File: src/rtl/cpu_pkg.sv
// Shared instruction-format constants for the CPU decode path.
// Bit positions are named here so decoder and queue agree on the field layout.
package cpu_pkg;

    localparam int INSTR_W    = 32;
    localparam int REG_ADDR_W = 4;

    localparam int OP_HI   = 31;
    localparam int OP_LO   = 28;
    localparam int OPC_HI  = 26;
    localparam int OPC_LO  = 23;

    localparam int AREG_HI = 11;
    localparam int AREG_LO = 8;
    localparam int BREG_HI = 7;
    localparam int BREG_LO = 4;
    localparam int DREG_HI = 3;
    localparam int DREG_LO = 0;

    localparam int C11_HI  = 22;
    localparam int C11_LO  = 12;
    localparam int C16_HI  = 27;
    localparam int C16_LO  = 12;
    localparam int C27_HI  = 27;
    localparam int C27_LO  = 1;

    localparam int C11_W   = C11_HI - C11_LO + 1;
    localparam int C16_W   = C16_HI - C16_LO + 1;
    localparam int C27_W   = C27_HI - C27_LO + 1;

    localparam int CE_BIT   = 27;
    localparam int HE_BIT   = 8;
    localparam int OE_BIT   = 0;
    localparam int INTF_BIT = 4;
    localparam int N1_BIT   = 0;
    localparam int N2_BIT   = 5;

endpackage

File: src/rtl/instr_fifo.sv
// Instruction word FIFO: storage, wrapping pointers, exact occupancy count,
// valid/ready on both sides and a flush that overrides every handshake.
module instr_fifo
    import cpu_pkg::*;
#(
    parameter int DEPTH = 4,
    parameter int W     = INSTR_W
) (
    input  logic                     clk,
    input  logic                     reset,
    input  logic                     flush,
    input  logic                     in_valid,
    input  logic [W-1:0]             in_data,
    output logic                     in_ready,
    output logic                     out_valid,
    input  logic                     out_ready,
    output logic [W-1:0]             out_data,
    output logic [$clog2(DEPTH):0]   count
);

    localparam int PTR_W = $clog2(DEPTH);
    localparam int CNT_W = PTR_W + 1;
    localparam logic [CNT_W-1:0] FULL_CNT = CNT_W'(DEPTH);

    logic [W-1:0]     mem [DEPTH];
    logic [PTR_W-1:0] wr_ptr;
    logic [PTR_W-1:0] rd_ptr;
    logic             push;
    logic             pop;

    assign in_ready  = (count != FULL_CNT);
    assign out_valid = (count != '0);
    assign push      = in_valid && in_ready && !flush;
    assign pop       = out_valid && out_ready && !flush;
    assign out_data  = mem[rd_ptr];

    always_ff @(posedge clk or negedge reset) begin
        if (!reset) begin
            wr_ptr <= '0;
            rd_ptr <= '0;
            count  <= '0;
        end else if (flush) begin
            wr_ptr <= '0;
            rd_ptr <= '0;
            count  <= '0;
        end else begin
            if (push) wr_ptr <= wr_ptr + PTR_W'(1);
            if (pop)  rd_ptr <= rd_ptr + PTR_W'(1);
            if (push && !pop)
                count <= count + CNT_W'(1);
            else if (pop && !push)
                count <= count - CNT_W'(1);
        end
    end

    // Storage is not reset; out_valid qualifies everything read from it.
    always_ff @(posedge clk) begin
        if (push) mem[wr_ptr] <= in_data;
    end

endmodule

File: src/rtl/instr_decode_queue.sv
// Queued instruction decoder: buffers fetched words and decodes the head entry
// into register, opcode, flag and extended-constant fields.
module instr_decode_queue
    import cpu_pkg::*;
#(
    parameter int DEPTH  = 4,
    parameter int DATA_W = 32,
    parameter int SEXT16 = 1,
    parameter int SEXT27 = 0
) (
    input  logic                    clk,
    input  logic                    reset,
    input  logic                    flush,
    input  logic                    in_valid,
    input  logic [INSTR_W-1:0]      in_instr,
    output logic                    in_ready,
    output logic                    out_valid,
    input  logic                    out_ready,
    output logic [$clog2(DEPTH):0]  count,
    output logic [3:0]              instrOP,
    output logic [3:0]              opcode,
    output logic [REG_ADDR_W-1:0]   areg,
    output logic [REG_ADDR_W-1:0]   breg,
    output logic [REG_ADDR_W-1:0]   dreg,
    output logic                    ce,
    output logic                    he,
    output logic                    oe,
    output logic                    intf,
    output logic                    n1,
    output logic                    n2,
    output logic [DATA_W-1:0]       const11,
    output logic [DATA_W-1:0]       const16,
    output logic [DATA_W-1:0]       const27,
    output logic                    is_nop
);

    logic [INSTR_W-1:0] head;
    logic [INSTR_W-1:0] hd;

    instr_fifo #(
        .DEPTH (DEPTH),
        .W     (INSTR_W)
    ) u_fifo (
        .clk       (clk),
        .reset     (reset),
        .flush     (flush),
        .in_valid  (in_valid),
        .in_data   (in_instr),
        .in_ready  (in_ready),
        .out_valid (out_valid),
        .out_ready (out_ready),
        .out_data  (head),
        .count     (count)
    );

    // Gating the word itself forces every decoded field to zero when empty.
    assign hd = out_valid ? head : '0;

    assign instrOP = hd[OP_HI:OP_LO];
    assign opcode  = hd[OPC_HI:OPC_LO];
    assign areg    = hd[AREG_HI:AREG_LO];
    assign breg    = hd[BREG_HI:BREG_LO];
    assign dreg    = hd[DREG_HI:DREG_LO];
    assign ce      = hd[CE_BIT];
    assign he      = hd[HE_BIT];
    assign oe      = hd[OE_BIT];
    assign intf    = hd[INTF_BIT];
    assign n1      = hd[N1_BIT];
    assign n2      = hd[N2_BIT];
    assign is_nop  = out_valid && (head == '0);

    always_comb begin
        const11 = '0;
        const16 = '0;
        const27 = '0;
        const11[C11_W-1:0] = hd[C11_HI:C11_LO];
        const16[C16_W-1:0] = hd[C16_HI:C16_LO];
        const27[C27_W-1:0] = hd[C27_HI:C27_LO];
        for (int i = C16_W; i < DATA_W; i++)
            const16[i] = (SEXT16 != 0) && hd[C16_HI];
        for (int i = C27_W; i < DATA_W; i++)
            const27[i] = (SEXT27 != 0) && hd[C27_HI];
    end

endmodule

File: config.mk
export PLATFORM = asap7
export DESIGN_NAME = instr_decode_queue
export DESIGN_NICKNAME = d
export VERILOG_FILES = /design/src/rtl/cpu_pkg.sv /design/src/rtl/instr_fifo.sv /design/src/rtl/instr_decode_queue.sv
export SDC_FILE = /design/constraint.sdc
export NUM_CORES = 1
export LEC_CHECK = 0
export BUFFER_PORTS_ARGS = -buffer_cell BUFx2_ASAP7_75t_R
export CAP_MARGIN = 20
export CORE_ASPECT_RATIO = 0.7
export CORE_UTILIZATION = 55
export CORNER = WC
export DETAILED_ROUTE_END_ITERATION = 7
export PLACE_DENSITY = 0.81
export SYNTH_ARGS = -nofsm -noshare
export SYNTH_HDL_FRONTEND = slang
export SYNTH_SLANG_ARGS = --single-unit
export TNS_END_PERCENT = 30
File: constraint.sdc
# times in ps, capacitances in fF
create_clock -name clk -period 1135 [get_ports clk]
set_input_delay 0 -clock clk [delete_from_list [all_inputs] [get_ports clk]]
set_output_delay 0 -clock clk [all_outputs]
set_load 2 [all_outputs]
# Yosys cells after proc, flatten, opt, wreduce, memory -nomap -nowiden

Memories as Yosys holds them, arrays and structs flattened.
Cells that the tools add are included.

Reductions and logical operators: 15
Eq/ne operators: 1
$add $sub $neg: 4
Multiplexer cells: 10

Operators by type and width:

| cell                  | number |
|---|---|
| $logic_not A32 Y1     | 1 |
| $mux W32              | 1 |
| $mux W3               | 3 |
| $mux W2               | 4 |
| $logic_and A1 B1 Y1   | 7 |
| $reduce_bool A3 Y1    | 2 |
| $add A2 B1 Y2 const B | 2 |
| $reduce_bool A2 Y1    | 2 |
| $add A3 B1 Y3 const B | 1 |
| $logic_not A1 Y1      | 3 |
| $ne A3 B3 Y1 const B  | 1 |
| $sub A3 B1 Y3 const B | 1 |
| $mux W1               | 2 |

Bits in registers: 7
Memories: 1
RAM bits: 128
Input bits: 37
Output and inout bits: 128

Memory list:

| name       | words | bits a word | read ports | clocked after Yosys merged registers in | wr ports | line             | text |
|---|---|---|---|---|---|---|---|
| u_fifo.mem | 4     | 32          | 1          | 0                                       | 1        | instr_fifo.sv:25 | `logic [W-1:0] mem [DEPTH];` |

# Longest topological paths before layout

Gate-level depths: netlist of run 1.

Word-level depth: 8
Gate-level depth with buffers: 8
Depth with buffers taken out: 6

# By module

Synthesis of run 1 repeated with hierarchy kept, for this count alone.

Cell total of the unflattened synthesis: 940
Area, all modules: 107.280 um^2

Modules (own cells, without submodules):

| module             | cells an instance | area an instance (um^2) | instances |
|---|---|---|---|
| instr_fifo         | 801               | 96.359                  | 1 |
| instr_decode_queue | 139               | 10.920                  | 1 |

# Worst setup path after synthesis of run 1

OpenSTA, ideal clock, no wires.

Path kind: reg-to-output
Start point: reg u_fifo.count[2]
End point: out const16[15]
Required time: 1,135.0 ps
Data arrival time: 438.9 ps
Slack: 696.1 ps
Cell stages (with the launch flop): 7
Path buffers: 4
Cell sequence: DFFASRHQNx1 BUFx2 AND3x1 BUFx2 BUFx2 NOR2x1 BUFx2

Longest elaborated chain between the ends: 2

Ends and longest elaborated chain:

| what                     | line                     | text |
|---|---|---|
| start: declaration       | instr_fifo.sv:18         | `output logic [$clog2(DEPTH):0] count` |
| start signal: assignment | instr_fifo.sv:50         | `count <= count + CNT_W'(1);` |
| start signal: assignment | instr_fifo.sv:52         | `count <= count - CNT_W'(1);` |
| $reduce_bool A3 Y1       | instr_fifo.sv:32         | `assign out_valid = (count != '0);` |
| $mux W32                 | instr_decode_queue.sv:57 | `assign hd = out_valid ? head : '0;` |
| end: declaration         | instr_decode_queue.sv:32 | `output logic [DATA_W-1:0] const16,` |

Every way passes these cells.

# Worst setup path after layout of run 1

Start point: reg u_fifo.rd_ptr[0]
End point: out is_nop

Longest elaborated chain between the ends: 3

Ends and longest elaborated chain:

| what                     | line                     | text |
|---|---|---|
| start: declaration       | instr_fifo.sv:27         | `logic [PTR_W-1:0] rd_ptr;` |
| start signal: assignment | instr_fifo.sv:48         | `if (pop) rd_ptr <= rd_ptr + PTR_W'(1);` |
| $mem_v2 Z4 W32           | --                       |  |
| $logic_not A32 Y1        | instr_decode_queue.sv:70 | `assign is_nop = out_valid && (head == '0);` |
| $logic_and A1 B1 Y1      | instr_decode_queue.sv:70 |  |
| end: declaration         | instr_decode_queue.sv:34 | `output logic is_nop` |

Every way passes these cells.

==> metrics.yaml, run 1 <==
floorplanning:
  rows: 41
  die_h_um: 13.3
  dieArea_um2: 241
  io_pins: 165
  die_w_um: 18.1
  core-area_um2: 178
  initial_utilization: 0.563
route:
  drt.antenna.violating_nets: 0
  routed_via_density: 6.31
  wl_per_cell_um: 1.71
  vias: 7377
  drt-total-wl_um: 2000
  first_pass_iters: 4
  detail_route.drc_violations: 0
  drtIter0Drc: 143
synthesis:
  synth_commonest_cells: "179 x NOR2x1, 141 x AO21x1, 128 x DFFHQNx1, 116 x BUFx2, 63 x INVx1"
  yosysTopAreaCell: "DFFHQNx1"
  yosysMostFrequentCell: "NOR2x1"
  ys.warnings.count: 1
  synth_cells: 840
  synth_cell_type_count: 27
  ys_seq_elements: 135
  yosysSeqAreaShare: 0.400
  yosysTopAreaCellShare: 0.373
  syn_area_um2: 100
  ys.flop_type: "DFFHQNx1"
  syn_area_per_cell_um2: 0.119
  synth_area_leaders: "DFFHQNx1 37%, NOR2x1 16%, AO21x1 12%"
  synth_async_sr_flop_share: 0.0519
worst_setup_path:
  crit_arrival_ps: 809
  worst_path_max_delay_cell: "BUFx2"
  worstPathMaxFanout: 82
  critPathKind: "reg2out"
  cp_num_cells: 9
  slowest_delay_ps: 150
  critPathLaunch: "u_fifo.rd_ptr[0]"
  crit_family: "buffers and inverters"
  reg2reg_depth: 7
  path_cells: "BUFx5 -> BUFx2 -> NAND2x1 -> OA211x2 -> NOR2x1 -> AND4x1 -> AND4x1 -> AND4x2 -> BUFx2"
  start_kind: "register"
  crit_path_end_kind: "output pin"
  critical_path_buf_inv_count: 3
  cp.required_ps: 1135
  reg2reg_from: "u_fifo.count[2]"
power:
  ir_drop_mv: 2.29
  switching_share: 0.311
  p_clk_frac: 0.239
  pwr-share-comb: 0.371
  p_seq_frac: 0.390
  p_leak_nw: 1450
  powerDensity_mw_per_mm2: 4120
  p_switching_mw: 0.156
  internal_power_mw: 0.345
clocking:
  cts_tree: "done"
  htree_num_levels: 4
  clockRootBuffer: "BUFx4"
  numClockSinks: 135
  cts_inserted_buffers: 17
  clk_latency_ps: 122
  ctsHoldBuffers: 180
  cts_setup_buffers: 0
  cts.clk_slew.worst_paths_ps: 22
  post_cts_resized: 0
  cts_buffer_depth: 2
outcome:
  outcome: "finished clean"
timing:
  fin_crit_sh: 0.713
  slew_viol_final: 0
  worst_slew_pin_slew_ps: 226
  hold_violations: 0
  rsz0062_at_grt: "false"
  tns_ps: 0
  finClkSkew_ps: 7.23
  holdWs_ps: 12.4
  period_minus_slack_ps: 809
  setup_viol: 0
  slew_headroom: 0.295
  fmax_mhz: 1240
global_route:
  grt_start_max_net_pins: 83
  grt_usage: 0.102
  grt_pass1_wl_um: 3220
  grt_pass1_vias: 7105
  gr-total-overflow: 0
placed_design:
  place_hpwl_um: 1210
  gp_congestion: 0.548
  port-buffer-count: 138
finish:
  layout.nets: 1112
  antenna_cells: 0
  syn_to_final_growth_pct: 22.1
  drive_above_1_share: 0.417
job:
  cap_viol_max_count: 0
min_path:
  min_path_type: "in2async"
[cells by family (layout without fill, tap and decap cells)]
logic type	after synthesis	in the layout	synth area share
other	2	33	0.000875
flip-flops	135	135	0.400
XOR/XNOR	4	4	0.00641
AND/OR/NAND/NOR	282	282	0.248
buffers and inverters	207	424	0.142
AO/OA/AOI/OAI	210	210	0.202
[layout make-up]
type                            count  area, um2
Clock inverter                      7      0.598
Timing Repair Buffer              327       24.1
Tap cell                           82       2.39
Fill cell                         923       55.4
Tie cell                           33       1.44
Clock buffer                       25       5.07
Inverter                           65       2.87
Sequential cell                   135       40.0
Multi-Input combinational cell    496       45.7
[power by group through the flow]
stage                     clock network [mW]  registers [mW]  logic [mW]
after global routing                   0.125           0.199       0.197
after global placement                     0           0.200       0.168
after detailed placement                   0           0.200       0.170
after floorplan                            0           0.197       0.153
after CTS                              0.121           0.196       0.186
final                                  0.120           0.196       0.187
[routing by layer]
layer | global-route usage | wire length (um) | vias up
M1 | - | - | 3057
M2 | 0.230 | 759 | 3793
M3 | 0.201 | 938 | 410
M4 | 0.0351 | 218 | 117
M5 | 0.0354 | 86 | 0
M6 | 0 | 0 | 0
M7 | 0 | 0 | -
[tightest hold or removal path, stage by stage]
cell	delay (ps)
BUFx2	20
BUFx2	24
BUFx2	23
BUFx2	23
BUFx2	23
BUFx2	23
BUFx2	39
[registers in the layout (all words and copies together) (netlist names)]
name,flops
u_fifo.wr_ptr,2
u_fifo.mem,128
u_fifo.count,3
u_fifo.rd_ptr,2
[through the flow]
| step | area, um2 | power [mW] | std cells | util | worst slack [ps] |
|---|---|---|---|---|---|
| after floorplan | 101 | 0.350 | 871 | - | 696 |
| after global placement | 103 | 0.368 | 957 | 0.582 | 488 |
| after detailed placement | 103 | 0.370 | 957 | 0.582 | 471 |
| after CTS | 122 | 0.504 | 1169 | 0.688 | 340 |
| after global routing | 122 | 0.521 | 1170 | 0.688 | 289 |
| final | 122 | 0.503 | 1170 | 0.688 | 326 |
[cell usage in the layout, fill, tap and decap left out]
cell type,n
AND2x2,15
AND3x1,10
AND4x1,8
AND4x2,1
AO21x1,141
AOI21x1,1
AOI22x1,1
BUFx10,18
BUFx2,322
BUFx24,2
BUFx3,1
BUFx4,1
BUFx4f,3
BUFx5,5
DFFASRHQNx1,7
DFFHQNx1,128
INVx1,63
INVx2,2
INVx3,4
INVx5,3
NAND2x1,55
NOR2x1,179
OA211x2,52
OA21x2,12
OAI21x1,3
OR2x2,9
OR3x1,3
OR4x1,2
TIEHIx1,7
TIELOx1,26
XNOR2x2,4
[path summary, 6_finish.rpt]
check / end / slack, ps
max in group asynchronous: u_fifo.wr_ptr[1] / 1090
worst max-delay path: is_nop / 326
worst min-delay path: u_fifo.count[1] / 12
worst max register to register: u_fifo.count[0] / 575
min in group clk: u_fifo.wr_ptr[1] / 16
worst min register to register: u_fifo.mem[2][14] / 105
No activity file was read; power rests on OpenSTA's default activity.
==> run 2: changes to the inputs <==
--- a/config.mk
+++ b/config.mk
@@ -8,10 +8,10 @@
 export BUFFER_PORTS_ARGS = -buffer_cell BUFx2_ASAP7_75t_R
 export CAP_MARGIN = 20
 export CORE_ASPECT_RATIO = 0.7
-export CORE_UTILIZATION = 55
+export CORE_UTILIZATION = 50
 export CORNER = WC
 export DETAILED_ROUTE_END_ITERATION = 7
-export PLACE_DENSITY = 0.81
+export PLACE_DENSITY = 0.78
 export SYNTH_ARGS = -nofsm -noshare
 export SYNTH_HDL_FRONTEND = slang
 export SYNTH_SLANG_ARGS = --single-unit
==> constraint.sdc (replaced) <==
# times in ps, capacitances in fF
create_clock -name clk -period 650 [get_ports clk]
set_input_delay 0 -clock clk [delete_from_list [all_inputs] [get_ports clk]]
set_output_delay 0 -clock clk [all_outputs]
set_load 2 [all_outputs]
==> metrics.yaml, run 2 (synthesized netlist as in run 1, its figures left out) <==
clocking:
  cts_buffer_depth: 2  # unchanged
  numClockSinks: 135  # unchanged
  clk_latency_ps: 122  # about the same
  clockRootBuffer: "BUFx4"
  cts_tree: "done"
  htree_num_levels: 4  # unchanged
  cts_inserted_buffers: 17  # unchanged
  cts.clk_slew.worst_paths_ps: 22  # about the same
route:
  detail_route.drc_violations: 0  # unchanged
  drtIter0Drc: 169  # +18%
  vias: 7448  # +0.96%
  wl_per_cell_um: 1.68  # -2.1%
  drt.antenna.violating_nets: 0  # unchanged
  drt-total-wl_um: 1970  # -1.5%
  routed_via_density: 6.33  # +0.36%
  first_pass_iters: 4  # unchanged
timing:
  worst_slew_pin_slew_ps: 230  # +3.78 ps
  slew_headroom: 0.283  # -0.0118
  setup_viol: 0  # unchanged
  rsz0062_at_grt: "false"
  fin_crit_sh: 0.959
  hold_violations: 0  # unchanged
  period_minus_slack_ps: 623
  slew_viol_final: 0  # unchanged
  finClkSkew_ps: 6.79  # -0.435 ps
  fmax_mhz: 1600
  tns_ps: 0  # unchanged
finish:
  final_cell_mix: "323 x BUFx2, 179 x NOR2x1, 141 x AO21x1"
  antenna_cells: 0  # unchanged
  syn_to_final_growth_pct: 22.2  # about the same
  top_register: "u_fifo.mem"
  layout.nets: 1115  # +0.27%
  mostFrequentLayoutCell: "BUFx2"
  top_regs: "u_fifo.mem: 128 flops, u_fifo.count: 3 flops"
  utilization: 0.625  # -0.0631
  largest_reg_flops: 128  # unchanged
  drive_above_1_share: 0.419  # +0.00160
floorplanning:
  dieArea_um2: 261  # +8.7%
  rows: 43  # +4.9%
  initial_utilization: 0.511  # -0.0520
  die_w_um: 18.9  # +4.3%
  die_h_um: 13.8  # +4.1%
  core-area_um2: 196  # +10%
  io_pins: 165  # unchanged
power:
  powerDensity_mw_per_mm2: 7040  # +71%
  pwr-share-comb: 0.379  # +0.008
  internal_power_mw: 0.586  # +70%
  p_leak_nw: 1460  # +0.10%
  p_clk_frac: 0.222  # -0.017
  switching_share: 0.317  # +0.00593
  p_switching_mw: 0.273  # +74%
  p_seq_frac: 0.399  # +0.009
  ir_drop_mv: 2.69  # +18%
worst_setup_path:
  worstPathMaxFanout: 90  # +9.8%
  cp.required_ps: 650  # -485 ps
  critPathKind: "reg2out"
  start_kind: "register"
  crit_path_end_kind: "output pin"
  crit_arrival_ps: 623  # -186 ps
min_path:
  min_path_type: "in2reg"
placed_design:
  place_hpwl_um: 1260  # +3.9%
  port-buffer-count: 138  # unchanged
  gp_congestion: 0.540  # -1.5%
global_route:
  gr-total-overflow: 0  # unchanged
  grt_pass1_wl_um: 3210  # -0.34%
  grt_usage: 0.0935  # -0.00870
  grt_pass1_vias: 6979  # -1.8%
  grt_start_max_net_pins: 91  # +9.6%
job:
  cap_viol_max_count: 0  # unchanged
outcome:
  outcome: "finished clean"
==> run 2: worst max-delay path: stages, from the launching register on <==
cell and delay [ps]:
DFFASRHQNx1 112, BUFx16f 67, NAND2x1 23, OA211x2 59, NOR2x1 23, AND4x1 53, AND4x1 51, AND4x2 53
BUFx2 35
==> run 2: cell type report <==
| class | count | area, um2 |
|---|---|---|
| well taps | 86 | 2.51 |
| tie cells | 33 | 1.44 |
| inverters | 65 | 2.87 |
| clock inverters | 10 | 0.787 |
| flip-flops and latches | 135 | 40.0 |
| clock buffers | 22 | 4.32 |
| fillers | 1030 | 73.4 |
| repair buffers | 330 | 24.6 |
| multi-input cells | 496 | 45.7 |
==> run 2: worst paths after layout <==
| path | startpoint | endpoint | slack (ps) | cells after the start |
|---|---|---|---|---|
| max | u_fifo.rd_ptr[0] | is_nop | 27 | 8 |
| min | flush | u_fifo.wr_ptr[1] | 14 | 7 |
| max reg2reg | u_fifo.count[1] | u_fifo.mem[2][25] | 101 | 8 |
| min reg2reg | u_fifo.mem[2][29] | u_fifo.mem[2][29] | 105 | 2 |
| max in group asynchronous | reset | u_fifo.count[0] | 601 | 7 |
| min in group asynchronous | reset | u_fifo.count[1] | 17 | 7 |
==> run 2: per-layer routing <==
layer | global-route usage | vias up | routed length [um]
M1 | - | 3063 | -
M2 | 0.218 | 3843 | 800
M3 | 0.180 | 425 | 901
M4 | 0.0292 | 117 | 186
M5 | 0.0303 | 0 | 84
M6 | 0 | 0 | 0
M7 | 0 | - | 0
==> run 2: power by group through the flow <==
stage	clock (mW)	sequential (mW)	combinational [mW]
5_1_grt	0.200	0.348	0.344
6_report	0.191	0.343	0.326
3_3_place_gp	0	0.349	0.294
4_1_cts	0.192	0.343	0.325
2_1_floorplan	0	0.344	0.266
3_5_place_dp	0	0.349	0.296
==> run 2: what timing repair did <==
item	CTS	global route
hold buffers	181	0
setup buffers	0	0
hold endpoints to repair	142	0
resized for setup	1	7
setup endpoints to repair	1	19
gates cloned	0	0
==> run 2: through the flow <==
| step | hold slack [ps] | std cells | power, mW | area, um2 | worst slack, ps |
|---|---|---|---|---|---|
| after floorplan | -28.2 | 871 | 0.611 | 101 | 211 |
| after global placement | 1.37 | 964 | 0.643 | 104 | 131 |
| after detailed placement | 1.81 | 964 | 0.645 | 104 | 133 |
| after CTS | 8.03 | 1177 | 0.860 | 122 | 0.354 |
| after global routing | 12.2 | 1177 | 0.891 | 122 | 5.63 |
| final | 13.7 | 1177 | 0.860 | 122 | 26.9 |
